$ cat src/rtl/adau_scan_if.sv
// Word stream carrying averaged samples and frame sync words from the
// acquisition sequencer to the UART stream framer.
interface adau_scan_if;
  logic        out_valid;
  logic        out_ready;
  logic [15:0] out_data;
  logic [7:0]  out_chan;
  logic        out_sync;

  modport master (
    output out_valid,
    output out_data,
    output out_chan,
    output out_sync,
    input  out_ready
  );

  modport slave (
    input  out_valid,
    input  out_data,
    input  out_chan,
    input  out_sync,
    output out_ready
  );
endinterface

$ cat src/rtl/adau_scan.sv
// FDAU analog acquisition sequencer: each sec pulse emits a sync word, then
// for every table entry loads the mux, settles, averages 2**AVG_LOG2 ADC
// conversions, emits the result and parks the mux on GND.
module adau_scan #(
  parameter int          N_CH        = 64,
  parameter int          SETTLE_CLKS = 1220,
  parameter int          PARK_CLKS   = 72,
  parameter int          AVG_LOG2    = 0,
  parameter logic [15:0] SYNC_WORD   = 16'hFF7F
) (
  input  logic        clk_5Mhz,
  input  logic        reset,
  input  logic        sec,
  input  logic        enable,
  output logic [7:0]  tbl_addr,
  input  logic [7:0]  tbl_q,
  output logic [3:0]  ENA,
  output logic [3:0]  ADDR,
  output logic        adc_start,
  input  logic        adc_rdy,
  input  logic [15:0] adc_sample,
  adau_scan_if.master stream,
  output logic        scanning,
  output logic        frame_overrun
);

  localparam int ACC_W   = 16 + AVG_LOG2;
  localparam int CNT_MAX = (SETTLE_CLKS > PARK_CLKS) ? SETTLE_CLKS : PARK_CLKS;
  localparam int CNT_W   = $clog2(CNT_MAX + 1);

  localparam logic [CNT_W-1:0] SETTLE_END = CNT_W'(SETTLE_CLKS - 2);
  localparam logic [CNT_W-1:0] PARK_END   = CNT_W'(PARK_CLKS - 1);
  localparam logic [4:0]       CONV_LAST  = 5'((1 << AVG_LOG2) - 1);
  localparam logic [7:0]       LAST_CH    = 8'(N_CH - 1);
  localparam logic [3:0]       PARK_ENA   = 4'h1;
  localparam logic [3:0]       PARK_ADDR  = 4'hF;

  typedef enum logic [2:0] {
    IDLE, SYNC, PARK, LOAD, SETTLE, CONVERT, EMIT
  } state_t;

  state_t           state, state_n;
  logic [7:0]       ch, ch_n;
  logic [CNT_W-1:0] cnt, cnt_n;
  logic [4:0]       conv_cnt, conv_n;
  logic [ACC_W-1:0] acc, acc_n;
  logic [3:0]       ena_n, addr_n;
  logic             start_n;
  logic             last_emit, last_n;
  logic             overrun_n;

  // Register every piece of sequencer state; reset parks the mux on GND.
  always_ff @(posedge clk_5Mhz or posedge reset) begin
    if (reset) begin
      state         <= IDLE;
      ch            <= '0;
      cnt           <= '0;
      conv_cnt      <= '0;
      acc           <= '0;
      ENA           <= PARK_ENA;
      ADDR          <= PARK_ADDR;
      adc_start     <= 1'b0;
      last_emit     <= 1'b0;
      frame_overrun <= 1'b0;
    end else begin
      state         <= state_n;
      ch            <= ch_n;
      cnt           <= cnt_n;
      conv_cnt      <= conv_n;
      acc           <= acc_n;
      ENA           <= ena_n;
      ADDR          <= addr_n;
      adc_start     <= start_n;
      last_emit     <= last_n;
      frame_overrun <= overrun_n;
    end
  end

  // Next-state logic; a sec arriving mid-frame overrides everything and restarts at SYNC.
  always_comb begin
    state_n   = state;
    ch_n      = ch;
    cnt_n     = cnt;
    conv_n    = conv_cnt;
    acc_n     = acc;
    ena_n     = ENA;
    addr_n    = ADDR;
    start_n   = adc_start;
    last_n    = last_emit;
    overrun_n = frame_overrun;

    case (state)
      IDLE: begin
        if (sec && enable) begin
          state_n = SYNC;
          ch_n    = '0;
        end
      end
      SYNC: begin
        if (stream.out_ready) state_n = LOAD;
      end
      LOAD: begin
        ena_n   = tbl_q[3:0];
        addr_n  = tbl_q[7:4];
        cnt_n   = '0;
        conv_n  = '0;
        acc_n   = '0;
        state_n = SETTLE;
      end
      SETTLE: begin
        if (cnt == SETTLE_END) begin
          state_n = CONVERT;
          start_n = 1'b1;
        end else begin
          cnt_n = cnt + 1'b1;
        end
      end
      CONVERT: begin
        if (adc_start) begin
          if (adc_rdy) begin
            acc_n   = acc + ACC_W'(adc_sample);
            conv_n  = conv_cnt + 5'd1;
            start_n = 1'b0;
            if (conv_cnt == CONV_LAST) begin
              state_n = EMIT;
              ena_n   = PARK_ENA;
              addr_n  = PARK_ADDR;
            end
          end
        end else begin
          start_n = 1'b1;
        end
      end
      EMIT: begin
        if (stream.out_ready) begin
          state_n = PARK;
          cnt_n   = '0;
          last_n  = (ch == LAST_CH);
          if (ch != LAST_CH) ch_n = ch + 8'd1;
        end
      end
      PARK: begin
        if (cnt == PARK_END) begin
          if (last_emit) begin
            state_n = IDLE;
            ch_n    = '0;
          end else begin
            state_n = LOAD;
          end
        end else begin
          cnt_n = cnt + 1'b1;
        end
      end
      default: state_n = IDLE;
    endcase

    if (state != IDLE && sec) begin
      overrun_n = 1'b1;
      start_n   = 1'b0;
      ena_n     = PARK_ENA;
      addr_n    = PARK_ADDR;
      ch_n      = '0;
      cnt_n     = '0;
      conv_n    = '0;
      acc_n     = '0;
      state_n   = SYNC;
    end
  end

  // Stream word and status are decoded straight from the state so reset clears them at once.
  always_comb begin
    stream.out_valid = (state == SYNC) || (state == EMIT);
    stream.out_sync  = (state == SYNC);
    stream.out_chan  = (state == EMIT) ? ch : 8'd0;
    stream.out_data  = 16'd0;
    if (state == SYNC)      stream.out_data = SYNC_WORD;
    else if (state == EMIT) stream.out_data = acc[AVG_LOG2 +: 16];
    scanning = (state != IDLE);
    tbl_addr = ch;
  end

endmodule

$ cat src/flat_wrapper.sv
// flat-port wrapper written by rule: the top's interface ports become plain ports
module adau_scan_flat 
#(
  parameter int          N_CH        = 64,
  parameter int          SETTLE_CLKS = 1220,
  parameter int          PARK_CLKS   = 72,
  parameter int          AVG_LOG2    = 0,
  parameter logic [15:0] SYNC_WORD   = 16'hFF7F
)
  (clk_5Mhz, reset, sec, enable, tbl_addr, tbl_q, ENA, ADDR, adc_start, adc_rdy, adc_sample, scanning, frame_overrun, stream_out_valid, stream_out_data, stream_out_chan, stream_out_sync, stream_out_ready);
  adau_scan_if stream_i ();
  input  logic clk_5Mhz;
  input  logic reset;
  input  logic sec;
  input  logic enable;
  output logic [7:0] tbl_addr;
  input  logic [7:0] tbl_q;
  output logic [3:0] ENA;
  output logic [3:0] ADDR;
  output logic adc_start;
  input  logic adc_rdy;
  input  logic [15:0] adc_sample;
  output logic scanning;
  output logic frame_overrun;
  output wire logic [$bits(stream_i.out_valid)-1:0] stream_out_valid;
  output wire logic [$bits(stream_i.out_data)-1:0] stream_out_data;
  output wire logic [$bits(stream_i.out_chan)-1:0] stream_out_chan;
  output wire logic [$bits(stream_i.out_sync)-1:0] stream_out_sync;
  input wire logic [$bits(stream_i.out_ready)-1:0] stream_out_ready;
  assign stream_out_valid = stream_i.out_valid;
  assign stream_out_data = stream_i.out_data;
  assign stream_out_chan = stream_i.out_chan;
  assign stream_out_sync = stream_i.out_sync;
  assign stream_i.out_ready = stream_out_ready;
  adau_scan #(.N_CH(N_CH), .SETTLE_CLKS(SETTLE_CLKS), .PARK_CLKS(PARK_CLKS), .AVG_LOG2(AVG_LOG2), .SYNC_WORD(SYNC_WORD)) u_core (.clk_5Mhz(clk_5Mhz), .reset(reset), .sec(sec), .enable(enable), .tbl_addr(tbl_addr), .tbl_q(tbl_q), .ENA(ENA), .ADDR(ADDR), .adc_start(adc_start), .adc_rdy(adc_rdy), .adc_sample(adc_sample), .stream(stream_i), .scanning(scanning), .frame_overrun(frame_overrun));
endmodule
$ cat config.mk
export PLATFORM = asap7
export DESIGN_NAME = adau_scan_flat
export DESIGN_NICKNAME = d
export VERILOG_FILES = /design/src/rtl/adau_scan_if.sv /design/src/rtl/adau_scan.sv /design/src/flat_wrapper.sv
export SDC_FILE = /design/constraint.sdc
export NUM_CORES = 1
export LEC_CHECK = 0
export BUFFER_PORTS_ARGS = -buffer_cell BUFx2_ASAP7_75t_R
export CAP_MARGIN = 40
export CORE_MARGIN = 1.2
export CORE_UTILIZATION = 58
export CORNER = BC
export CTS_CLUSTER_DIAMETER = 8
export CTS_CLUSTER_SIZE = 8
export DETAILED_ROUTE_END_ITERATION = 7
export PLACE_DENSITY = 0.82
export REMOVE_ABC_BUFFERS = 1
export SYNTH_ARGS = -nofsm -noshare
export SYNTH_HDL_FRONTEND = slang
export SYNTH_SLANG_ARGS = --single-unit
$ cat constraint.sdc
# times in ps, capacitances in fF
create_clock -name clk_5Mhz -period 320 [get_ports clk_5Mhz]
set_input_delay 96 -clock clk_5Mhz [delete_from_list [all_inputs] [get_ports clk_5Mhz]]
set_output_delay 96 -clock clk_5Mhz [all_outputs]
set_load 3 [all_outputs]
==> qor.txt, run 1 <==
synthesized cell area = 62.7 µm²
Yosys top cell area share = 32.6%
largest net degree at the start of global routing = 21
TritonCTS buffer count = 5
f_max = 3230 MHz
Rel. slew slack = 56.8%
#FFs+latches synth = 54
Total Power = 1420 µW
Critical Path AT = 213 ps
row cnt = 37
area of the multi-input gates = 37.2 µm²
status = finished clean
switching part of the total = 47.3%
ratio of cells with drive above 1 in the final layout = 37.5%
count of final max-slew check failures = 0
Die Width = 12.8 µm
largest family of logic cells by synthesized area = compound AO/OA/AOI/OAI gates
Place WS = 18.0 ps
H-tree depth = 2
CP Max Fanout = 16
post-synth cell types = 47
CP max stage delay = 55 ps
DR WL/cell = 1.91 µm
Critical Path RT = 224 ps
DR vias/cell = 7.21
final hold violation count = 0
die area = 164 µm²
Post-Route WL = 1310 µm
CTS root buffer = BUFx2
top cells by area, synth = DFFASRHQNx1 (33%), AO21x1 (8.5%), XNOR2x2 (5.9%), OAI21x1 (5.8%), AND2x2 (4.6%)
max-cap violation count = 0
# clock sinks = 54
Tmin final = 309 ps
Flop pwr share = 23.9%
Crit-path slowest cell = DFFASRHQNx1
ANT cells = 0
Crit. End Element = output pin
Detailed Place HPWL = 1020 µm
drt pass-1 iters = 4
Vias = 4919
Clk network pwr share = 8.5%
GRT Residual Overflow = 0
first-pass GRT wire length = 2170 µm
async set-or-reset flop fraction in the synthesized netlist = 100%
Internal = 750 µW
adder-cell share of the synthesized area = 0.209%
overall routing resource usage = 9.86%
Final Worst Setup Slack = 10.7 ps
Core Footprint = 103 µm²
critical path startpoint category = flip-flop
clk slew on worst S/H paths = 39 ps
vias in the first global route = 4611
Buffers on Ports = 74
final setup violation count = 0
post-synthesis sequential area ratio = 32.6%
Setup CP Type = reg -> out
crit path cell chain = BUFx6f, OR3x1, INVx3, AO21x1, BUFx2
Starting Density = 60.9%
clock latency at the later pin of the worst-skew pair = 46 ps
Ports = 75
Area Overhead vs Synth = 15.5%
VDD IR max = 0.00701 V
Worst Skew = 5.21 ps
Fillers = 568
ys flop type = DFFASRHQNx1
pin slew with the least headroom to its limit = 138 ps
Sw Pwr = 674 µW
Synth area leader = DFFASRHQNx1
unrepaired setup endpoints after global routing = false
cell count after synthesis = 485
post-synthesis compound-gate area fraction = 28.1%
drt first-iter violations = 155
GPL Wtd Cong = 0.634
Total Nets Final = 637
Comb power frac = 67.6%
Die H = 12.8 µm
register area = 20.5 µm²
post-route ant nets = 0
final non-filler cell total = 682
syn avg cell area = 0.129 µm²
worst hold slack = 38.9 ps
simple logic cell fraction of the synthesized area = 22.1%
synth warn = 1
min-delay worst type = reg -> reg
Leakage = 0.0397 µW
pwr dens = 19700 nW/µm²
Tcrit/Tclk final = 96.7%
clk buf depth = 2
synthesized-area fraction occupied by xor and xnor cells = 8.78%
final core occ = 70.3%
CTS tree = built
drt drc = 0
Post-Place Cells = 672
==> layout make-up <==
class	count	share of cell area (%)
Multi-Input combinational cell	344	51.3
Sequential cell	54	28.2
Timing Repair Buffer	88	9.26
Inverter	60	3.76
Tie cell	54	3.26
Tap cell	74	2.98
Clock inverter	3	0.704
Clock buffer	5	0.503
==> Yosys cell counts (4+ instances only) <==
master and n:
OR2x2 16, AO22x1 13, AOI21x1 4, AO32x1 9, XNOR2x2 23, BUFx3 5, AND4x1 5, INVx1 57
AND2x2 33, DFFASRHQNx1 54, OAI21x1 31, AO21x1 61, OR3x1 13, XOR2x2 7, OA21x2 26, OR5x1 8
BUFx6f 5, OA211x2 8, NOR2x1 17, AND3x1 19, OR4x1 8, BUFx2 15, NAND2x1 16
==> final timing paths <==
path,from,endpoint,slack (ps),cells after the start
setup reg to reg,u_core.state[2],u_core.cnt[10],53,9
hold reg to reg,u_core.frame_overrun,u_core.frame_overrun,39,1
setup / recovery,u_core.state[1],stream_out_data[15],11,5
hold / removal,u_core.frame_overrun,u_core.frame_overrun,39,1
max in group asynchronous,reset,u_core.conv_cnt[1],173,3
min in group asynchronous,reset,u_core.acc[8],75,2
==> cells by family after synthesis <==
kind of cell / Yosys count
compound gates: 163
xor+xnor: 34
other cells: 1
flops: 54
buf+inv: 86
fa+ha+maj: 1
simple gates: 146
==> state kept, by name (all words and copies together) (netlist names) <==
signal / cells
u_core.ADDR: 4
u_core.ENA: 4
u_core.acc: 16
u_core.adc_start: 1
u_core.cnt: 11
u_core.conv_cnt: 5
u_core.frame_overrun: 1
u_core.last_emit: 1
u_core.state: 3
u_core.tbl_addr: 8
==> critical path: cells and delay by family (launching register included) <==
| kind | cells | cell delay (ps) |
|---|---|---|
| buf+inv | 3 | 57 |
| flops | 1 | 55 |
| simple gates | 1 | 29 |
| compound gates | 1 | 18 |
==> power by group through the flow <==
stage               Combinational (µW)  Sequential [µW]  Clock [µW]
finish                             962              341         121
detailed placement                 954              346           0
global route                      1000              346         132
floorplan                          727              362           0
CTS                                955              340         124
global placement                   944              345           0
==> placed cells by master (no fill, tap or decap), drive strengths merged, types with 2 or more instances in the layout <==
cell | netlist | final
OA21 | 26 | 26
XNOR2 | 26 | 26
OA211 | 8 | 8
AO32 | 9 | 9
OR4 | 8 | 8
AND4 | 6 | 6
DFFASRHQN | 54 | 54
OAI21 | 31 | 31
AOI21 | 4 | 4
AND5 | 2 | 2
INV | 60 | 62
AO221 | 3 | 3
TIEHI | 1 | 54
NAND2 | 16 | 16
OR5 | 8 | 8
AO21 | 62 | 62
NAND3 | 2 | 2
OR3 | 14 | 14
XOR2 | 8 | 8
OR2 | 17 | 17
AND3 | 19 | 19
AO22 | 13 | 13
AND2 | 36 | 36
AOI211 | 2 | 2
BUF | 26 | 93
NOR2 | 17 | 17
==> per-layer routing <==
metal  global-route usage [%]  vias to the layer above  wire length [µm]
M6                          0                        0                 0
M4                       2.59                       48               149
M7                          0                        -                 0
M3                       19.8                      339               646
M2                       22.7                     2667               459
M5                       2.99                        0                49
M1                          -                     1865                 -
==> per-stage QoR <==
step	area, µm²	setup TNS (ps)
detailed placement	71.3	0
CTS	72.2	0
global placement	71.3	0
global route	72.5	0
finish	72.5	0
floorplan	62.7	-128
==> timing repair <==
item	CTS	global route
resized for setup	2	4
setup endpoints to repair	15	16
hold buffers	0	0
setup buffers	0	2
hold endpoints to repair	0	0
Power figures use the tool's default switching activity.
==> run 2, diff against run 1 <==
--- a/config.mk
+++ b/config.mk
@@ -5,15 +5,16 @@
 export SDC_FILE = /design/constraint.sdc
 export NUM_CORES = 1
 export LEC_CHECK = 0
+export ABC_AREA = 1
 export BUFFER_PORTS_ARGS = -buffer_cell BUFx2_ASAP7_75t_R
 export CAP_MARGIN = 40
 export CORE_MARGIN = 1.2
-export CORE_UTILIZATION = 58
+export CORE_UTILIZATION = 59
 export CORNER = BC
 export CTS_CLUSTER_DIAMETER = 8
 export CTS_CLUSTER_SIZE = 8
 export DETAILED_ROUTE_END_ITERATION = 7
-export PLACE_DENSITY = 0.82
+export PLACE_DENSITY = 0.83
 export REMOVE_ABC_BUFFERS = 1
 export SYNTH_ARGS = -nofsm -noshare
 export SYNTH_HDL_FRONTEND = slang
==> run 2 against run 1 <==
Clock-buffer cell count stayed put; core utilization hardly changed; setup slack worse by 0.72 ps; final area is 9.3% higher; worst hold slack worse by 0.21 ps.
==> qor.txt, run 2 <==
TritonCTS buffer count = 5 (unchanged)
CTS root buffer = BUFx4
Area Overhead vs Synth = 15.8%
CP Max Fanout = 17 (+1)
final setup violation count = 0 (unchanged)
area of the multi-input gates = 42.9 µm² (+16%)
top cells by area, synth = DFFASRHQNx1 (30%), OAI21x1 (11%), NOR2x1 (8.4%), NAND2x1 (8.2%), XOR2x2 (7.3%)
final hold violation count = 0 (unchanged)
ANT cells = 0 (unchanged)
Critical Path RT = 224 ps (about the same)
Detailed Place HPWL = 1110 µm (+8.7%)
syn avg cell area = 0.124 µm² (-4.4%)
max reg flops = 16 (unchanged)
VDD IR max = 0.00778 V (+11%)
first-pass GRT wire length = 2330 µm (+7.0%)
f_max = 3230 MHz (-0.23%)
Buffers on Ports = 74 (unchanged)
drt pass-1 iters = 4 (unchanged)
#FFs+latches synth = 54 (unchanged)
Total Nets Final = 713 (+12%)
post-synthesis sequential area ratio = 29.9% (-2.7 points)
Place WS = 34.2 ps (+16.2 ps)
Starting Density = 60.7% (-0.17 points)
cell count after synthesis = 553 (+14%)
# clock sinks = 54 (unchanged)
count of final max-slew check failures = 0 (unchanged)
max-cap violation count = 0 (unchanged)
Final TNS setup = 0 ps (unchanged)
CTS tree = built
Setup CP Type = reg -> out
Tcrit/Tclk final = 96.9% (+0.23 points)
pwr dens = 14300 nW/µm² (-27%)
Worst Skew = 5.86 ps (+0.647 ps)
Most flops, register = u_core.acc
Leakage = 0.0431 µW (+8.7%)
M3 Wirelength = 722 µm (+12%)
synthesized cell area = 68.4 µm² (+9.0%)
Ports = 75 (unchanged)
synth warn = 1 (unchanged)
commonest cells in the netlist = INVx1 (88), NOR2x1 (66), OAI21x1 (66)
Die H = 13.2 µm (+2.8%)
Final Worst Setup Slack = 9.93 ps (-0.722 ps)
critical path startpoint category = flip-flop
Core Footprint = 113 µm² (+9.3%)
ratio of cells with drive above 1 in the final layout = 26.9% (-11 points)
Post-CTS Hold Fix Bufs = 0 (unchanged)
DR WL/cell = 1.83 µm (-4.5%)
drt first-iter violations = 91 (-41%)
DR WL M4 = 125 µm (-16%)
unrepaired setup endpoints after global routing = false
commonest non-fill, non-tap cell in the layout = INVx1
Yosys top cell area share = 29.9% (-2.7 points)
status = finished clean
clk slew on worst S/H paths = 24 ps (-15 ps)
count leader, synth = INVx1
post-synth cell types = 31 (-34%)
async set-or-reset flop fraction in the synthesized netlist = 100% (unchanged)
clock latency at the later pin of the worst-skew pair = 48 ps (+2 ps)
row cnt = 39 (+5.4%)
Rel. slew slack = 64.9% (+8.1 points)
GPL Wtd Cong = 0.560 (-12%)
Crit. End Element = output pin
register area = 20.5 µm² (unchanged)
Synth area leader = DFFASRHQNx1
M2 Wirelength = 499 µm (+8.7%)
Vias = 5141 (+4.5%)
largest net degree at the start of global routing = 27 (+29%)
overall routing resource usage = 9.87% (about the same)
vias in the first global route = 4929 (+6.9%)
clk buf depth = 2 (unchanged)
Die Width = 13.2 µm (+2.8%)
Tmin final = 310 ps (+0.722 ps)
pin slew with the least headroom to its limit = 112 ps (-25.9 ps)
drt drc = 0 (unchanged)
GRT Residual Overflow = 0 (unchanged)
Critical Path AT = 214 ps (about the same)
min-delay worst type = reg -> reg
post-route ant nets = 0 (unchanged)
H-tree depth = 2 (unchanged)
Total Power = 1140 µW (-20%)
DR vias/cell = 6.75 (-6.5%)
ys flop type = DFFASRHQNx1
Fillers = 647 (+14%)
Post-Route WL = 1390 µm (+6.7%)
die area = 173 µm² (+5.8%)
most frequent cells in the layout = INVx1 (87), BUFx2 (74), NOR2x1 (66), OAI21x1 (66), NAND2x1 (64)
-- run 2: path summary, 6_finish.rpt --
| check | startpoint | to | slack, ps | depth (start not counted) |
|---|---|---|---|---|
| setup reg to reg | u_core.state[2] | u_core.tbl_addr[1] | 39 | 9 |
| max in group asynchronous | reset | u_core.cnt[10] | 187 | 3 |
| setup / recovery | u_core.state[2] | stream_out_valid | 10 | 4 |
| min in group asynchronous | reset | u_core.ENA[3] | 70 | 2 |
| hold reg to reg | u_core.frame_overrun | u_core.frame_overrun | 39 | 1 |
| hold / removal | u_core.frame_overrun | u_core.frame_overrun | 39 | 1 |
-- run 2: report_power, final --
part	switching, µW	leakage, µW	total, µW	internal, µW
logic	438	0.0368	725	286
registers	35.9	0.00563	268	232
clock network	95.9	0.000659	143	47.5
total	570	0.0431	1140	566
-- run 2: repair_timing --
action	in CTS	in global routing
setup buffers	0	1
hold endpoints to repair	0	0
endpoints found under the setup margin	17	25
gates resized for setup	2	0
-- run 2: layout make-up --
class / instances / area share, %
Multi-Input combinational cell: 396 / 54.2
Sequential cell: 54 / 25.9
Timing Repair Buffer: 78 / 7.33
Inverter: 94 / 5.39
Tie cell: 54 / 2.98
Tap cell: 78 / 2.87
Clock inverter: 3 / 0.700
Clock buffer: 5 / 0.644
-- run 2: per-stage QoR --
step / utilization (%) / instance area, µm² / cells / hold WS [ps]
after floorplan: - / 70.0 / 598 / 36.0
after global placement: 69.3 / 78.0 / 753 / 37.9
after detailed placement: 69.3 / 78.0 / 753 / 37.9
after CTS: 70.3 / 79.1 / 761 / 38.5
after global routing: 70.3 / 79.2 / 762 / 40.0
final: 70.3 / 79.2 / 762 / 38.6
-- run 2: metal layers --
layer	vias to the layer above	GRT usage (%)	part of all wire, %
M1	1982	-	-
M2	2812	22.1	36
M3	293	21.1	52
M4	54	2.07	9.0
M5	0	2.43	3.3
M6	0	0	0
M7	-	0	0
-- run 2: cell families (layout without fill, tap and decap cells) --
group                  Yosys count  after routing  share of synthesized area [%]
AO/OA/AOI/OAI                  164            164                           26.7
XOR/XNOR                        40             40                           9.38
buffers and inverters          102            180                           7.21
flip-flops                      54             54                           29.9
other                            1             54                         0.0640
AND/OR/NAND/NOR                192            192                           26.7
-- run 2: worst max-delay path, cell delays in order, from the launching register on --
cell,delay [ps]
DFFASRHQNx1,70
OR3x1,34
INVx2,25
AO21x1,20
BUFx2,18
